File: config.mk
export PLATFORM = asap7
export DESIGN_NAME = reg_bank
export DESIGN_NICKNAME = d
export VERILOG_FILES = /design/src/rtl/reg_bank_pkg.sv /design/src/rtl/reg_cell.sv /design/src/rtl/reg_bank.sv
export SDC_FILE = /design/constraint.sdc
export NUM_CORES = 1
export LEC_CHECK = 0
export BUFFER_PORTS_ARGS = -buffer_cell BUFx2_ASAP7_75t_R
export CAP_MARGIN = 20
export CORE_MARGIN = 0.75
export CORE_UTILIZATION = 60
export CORNER = BC
export DETAILED_ROUTE_END_ITERATION = 16
export GPL_TIMING_DRIVEN = 0
export HOLD_SLACK_MARGIN = 3.0
export PLACE_DENSITY_LB_ADDON = 0.15
export SLEW_MARGIN = 20
export SYNTH_ARGS = -nofsm -noshare
export SYNTH_HDL_FRONTEND = slang
export SYNTH_SLANG_ARGS = --single-unit
File: constraint.sdc
# times in ps, capacitances in fF
create_clock -name clock -period 346 [get_ports clock]
set_input_delay 17.3 -clock clock [delete_from_list [all_inputs] [get_ports clock]]
set_output_delay 17.3 -clock clock [all_outputs]
set_load 1 [all_outputs]
File: src/rtl/reg_bank_pkg.sv
// Shared constants and helpers for the register bank.
package reg_bank_pkg;

    localparam int DEF_WIDTH = 16;
    localparam int DEF_NREGS = 8;
    // Widest select vector the helper accepts; matches the NREGS upper bound.
    localparam int MAX_NREGS = 16;

    // True when more than one bit of the select vector is set.
    // Clearing the lowest set bit leaves a non-zero value only if another bit was set.
    function automatic logic is_multi_hot(input logic [MAX_NREGS-1:0] sel);
        return (sel & (sel - MAX_NREGS'(1))) != '0;
    endfunction

endpackage

File: src/rtl/reg_cell.sv
// Single WIDTH-bit storage register with load enable and asynchronous clear.
module reg_cell #(
    parameter int WIDTH = 16
) (
    input  logic             clock,
    input  logic             reset,
    input  logic             en,
    input  logic [WIDTH-1:0] d,
    output logic [WIDTH-1:0] q
);

    // Load on enable, clear immediately on reset.
    always_ff @(posedge clock or posedge reset) begin
        if (reset)   q <= '0;
        else if (en) q <= d;
    end

endmodule

File: src/rtl/reg_bank.sv
// Register bank with broadcast load, OR-combined read port and one register
// doubling as an incrementing counter (PC_IDX).
// Optional feature: define REG_BANK_ERR_EN to enable the sticky multi-hot
// read-select error flag; otherwise err is tied low.
module reg_bank
    import reg_bank_pkg::*;
#(
    parameter int WIDTH  = DEF_WIDTH,
    parameter int NREGS  = DEF_NREGS,
    parameter int PC_IDX = NREGS - 1
) (
    input  logic             clock,
    input  logic             reset,
    input  logic [WIDTH-1:0] buswires,
    input  logic [NREGS-1:0] rin,
    input  logic [NREGS-1:0] rout,
    input  logic             incr_pc,
    output logic [WIDTH-1:0] dout,
    output logic [NREGS-1:0] vld,
    output logic             err
);

    logic [NREGS-1:0][WIDTH-1:0] q;
    logic [NREGS-1:0][WIDTH-1:0] d;
    logic [NREGS-1:0]            en;

    for (genvar i = 0; i < NREGS; i++) begin : g_cell
        if (i == PC_IDX) begin : g_pc
            // A bus load takes priority over the increment.
            assign en[i] = rin[i] | incr_pc;
            assign d[i]  = rin[i] ? buswires : q[i] + WIDTH'(1);
        end else begin : g_plain
            assign en[i] = rin[i];
            assign d[i]  = buswires;
        end

        reg_cell #(.WIDTH(WIDTH)) u_cell (
            .clock (clock),
            .reset (reset),
            .en    (en[i]),
            .d     (d[i]),
            .q     (q[i])
        );
    end

    // Read port: OR of every selected register, zero when nothing selected.
    always_comb begin
        dout = '0;
        for (int i = 0; i < NREGS; i++)
            if (rout[i]) dout = dout | q[i];
    end

    // Written-since-reset flags; only bus loads count, increments do not.
    always_ff @(posedge clock or posedge reset) begin
        if (reset) vld <= '0;
        else       vld <= vld | rin;
    end

`ifdef REG_BANK_ERR_EN
    logic [MAX_NREGS-1:0] rout_ext;
    assign rout_ext = MAX_NREGS'(rout);

    // Sticky flag for any edge seen with more than one read select active.
    always_ff @(posedge clock or posedge reset) begin
        if (reset)                       err <= 1'b0;
        else if (is_multi_hot(rout_ext)) err <= 1'b1;
    end
`else
    assign err = 1'b0;
`endif

endmodule

==> flow_summary.yaml <==
power_and_ir_drop:
  p_int_mw: 1.13
  p_leak_nw: 60.5
  p_comb_share_pct: 19.1
  power_density_nw_per_um2: 12300
  vdd_drop_max_uv: 5090
  switching_share_pct: 27.0
  netSwitchingPower_mw: 0.419
  p_clk_share_pct: 43.5
  pwr-share-seq_pct: 37.3
global_routing:
  grt_max_degree: 42
  grtUsageTotal_pct: 15.4
  grtUsagem3_pct: 31.1
  m4_usage_pct: 3.75
  busiest_layer: "M2"
  m2_usage_pct: 37.2
  grt_pass1_vias: 7082
  grt-ovfl-total: 0
  grt_pass1_wl_um: 3890
placement:
  gp_congestion: 0.576
  pre_cts_ws_ps: 158
  io_buffers: 50
  placed_cells: 998
  hpwl_um: 1680
setup_path:
  crit_buf_inv: 2
  cp_max_fo: 4
  start_kind: "flop"
  r2r-start: "g_cell[7].u_cell.q[4]"
  reg2reg_slack_ps: 138
  reg2reg_depth: 5
  cp_slowest_cell: "DFFASRHQNx1"
  cp.arrival_ps: 194
  cp_top_family: "flip-flops"
  path_cells: "INVx1, AO22x1, OR4x1, BUFx2"
  crit_required_ps: 329
  critical_path_class: "flop to output pin"
  worstReg2RegEnd: "g_cell[7].u_cell.q[13]"
  critical_path.max_stage_delay_ps: 51
  cp-end-kind: "output pin"
sta:
  period_needed_ps: 211
  tightest_slew_ps: 102
  timing.final.hold_violations: 0
  clock.fmax_ghz: 4.74
  finalSetupTns_ps: 0
  setup_violations: 0
  relSlewSlack_pct: 68.2
  fin_skew_ps: 4.15
  fin_ws_ps: 135
  finalCritPeriodShare_pct: 61.0
  whs_ps: 3.93
  maxSlewViolCount: 0
  rsz0062_at_grt: "no"
synth:
  ys_ff_latch: 136
  ys_top_cells_by_area: "DFFASRHQNx1 (51%), OA21x2 (11%), NAND2x1 (9.9%)"
  syn_avg_cell_area_sq_um: 0.141
  ys_types: 24
  synth_top_area_share_pct: 50.9
  ys_seq_area_share_pct: 50.9
  syn_inst: 716
  synth_area_sq_um: 101
  yosys_warnings: 1
  synth_area_leader_cell: "DFFASRHQNx1"
routing:
  vias_per_cell: 7.18
  m3_length_um: 1280
  antenna_left: 0
  initialDrtViolationCount: 194
  wl_per_cell_um: 2.32
  m2Wirelength_um: 778
  first_pass_iters: 4
  route.m4.wl_um: 466
  drc: 0
  wl_um: 2580
  vias: 7968
clock_network:
  cts_setup_buffers: 0
  cts-root-buf: "BUFx4"
  cts_made_buffers: 17
  cts_sinks: 136
  clkTransAtPathRegs_ps: 11
  clockBufferDepth: 2
  cts_tree: "done"
  clkLatencyLatePin_ps: 63
  cts_max_level: 4
final_layout:
  final_nets: 1038
  n_antenna_cell: 0
  area_growth_pct: 24.5
  fillers: 782
  stdcell_count: 1110
  drive_gt1_share_pct: 34.8
job:
  drv_cap: 0
floorplanning:
  ios: 60
  die_h_um: 14.5
  dieArea_sq_um: 210
  fp-row-count: 47
  start_util_pct: 61.6
  core-area_sq_um: 164
  die_x_um: 14.5
worst_hold_path:
  min_from: "buswires[7]"
  hold_end: "g_cell[7].u_cell.q[7]"
  hold_path.class: "primary input to flop"
  whs_path_depth: 5
run_status:
  status: "finished, final reports clean"
repair_timing:
action,CTS,global route
hold buffers,80,0
endpoints found under the setup margin,0,0
gates resized for setup,0,0
endpoints found under the hold margin,162,0
cell families after synthesis:
group	Yosys count	synth area share [%]
simple gates	174	15.6
buf+inv	197	9.79
other cells	2	0.0864
compound gates	196	21.8
xor+xnor	11	1.84
flops	136	50.9
cell usage after synthesis (all sizes together):
library cell and number:
TIELO 1, OR5 3, NAND2 114, AND2 13
OR4 25, AO21 14, BUF 42, INV 155
OR2 9, AO22 64, AO31 2, AND3 3
OR3 6, OAI21 3, TIEHI 1, DFFASRHQN 136
OA21 112, NOR2 1, AO222 1, XNOR2 11
metal layers:
| metal | vias up | share of wire, % |
|---|---|---|
| M2 | 4329 | 30 |
| M1 | 2719 | - |
| M4 | 74 | 18 |
| M5 | 0 | 2.2 |
| M3 | 846 | 49 |
| M6 | 0 | 0 |
| M7 | - | 0 |
power groups by stage:
| stage | Clock [mW] | Combinational, mW | Sequential [mW] |
|---|---|---|---|
| 2_1_floorplan | 0 | 0.217 | 0.593 |
| 3_3_place_gp | 0 | 0.260 | 0.597 |
| 3_5_place_dp | 0 | 0.268 | 0.589 |
| 4_1_cts | 0.674 | 0.291 | 0.579 |
| 5_1_grt | 0.693 | 0.308 | 0.581 |
| 6_report | 0.676 | 0.297 | 0.579 |
layout make-up:
| class | count | area [sq um] | area share, % |
|---|---|---|---|
| inverter | 155 | 6.81 | 5.40 |
| timing repair buffer | 133 | 10.4 | 8.28 |
| buffer | 42 | 3.13 | 2.49 |
| sequential | 136 | 51.6 | 40.9 |
| clock buffer | 29 | 5.47 | 4.34 |
| multi-input combinational | 381 | 39.7 | 31.5 |
| clock inverter | 3 | 0.233 | 0.185 |
| tie | 137 | 5.99 | 4.75 |
| tap | 94 | 2.74 | 2.17 |
through the flow:
stage | utilization [%] | instance area, sq um | power, mW
floorplan | - | 107 | 0.810
global placement | 69.0 | 114 | 0.857
detailed placement | 69.6 | 115 | 0.857
CTS | 76.6 | 126 | 1.55
global route | 76.6 | 126 | 1.58
finish | 76.6 | 126 | 1.55
worst register-to-register path, stage delays in order, from the launching register on:
cell and delay (ps):
DFFASRHQNx1 56, OR4x2 45, OR4x2 45, OR3x1 27, AO31x2 17, BUFx2 13
worst max-delay path by stage:
stage                                      from                endpoint  slack, ps  depth (start not counted)
final                     g_cell[7].u_cell.q[8]                 dout[8]        135                          4
after detailed placement  g_cell[7].u_cell.q[4]  g_cell[7].u_cell.q[13]        158                          4
after global placement                    reset   g_cell[4].u_cell.q[7]         -4                          2
after CTS                 g_cell[7].u_cell.q[8]                 dout[8]        135                          4
after global routing      g_cell[7].u_cell.q[8]                 dout[8]        130                          4
after floorplan                           reset   g_cell[0].u_cell.q[0]         75                          1
placed cells by master, fill, tap and decap left out, drive strengths merged:
| master | Yosys | final |
|---|---|---|
| INV | 155 | 158 |
| AO22 | 64 | 64 |
| OR2 | 9 | 9 |
| AO222 | 1 | 1 |
| XNOR2 | 11 | 11 |
| NAND2 | 114 | 114 |
| OR4 | 25 | 25 |
| OR3 | 6 | 6 |
| OA21 | 112 | 112 |
| OR5 | 3 | 3 |
| AND2 | 13 | 13 |
| TIELO | 1 | 1 |
| NOR2 | 1 | 1 |
| DFFASRHQN | 136 | 136 |
| TIEHI | 1 | 136 |
| AO31 | 2 | 2 |
| BUF | 42 | 204 |
| OAI21 | 3 | 3 |
| AO21 | 14 | 14 |
| AND3 | 3 | 3 |
flip-flops by register name, summed over array words and instances (netlist names):
name,cells
g_cell.u_cell.q,128
vld,8
(Power assumes the default switching activity.)
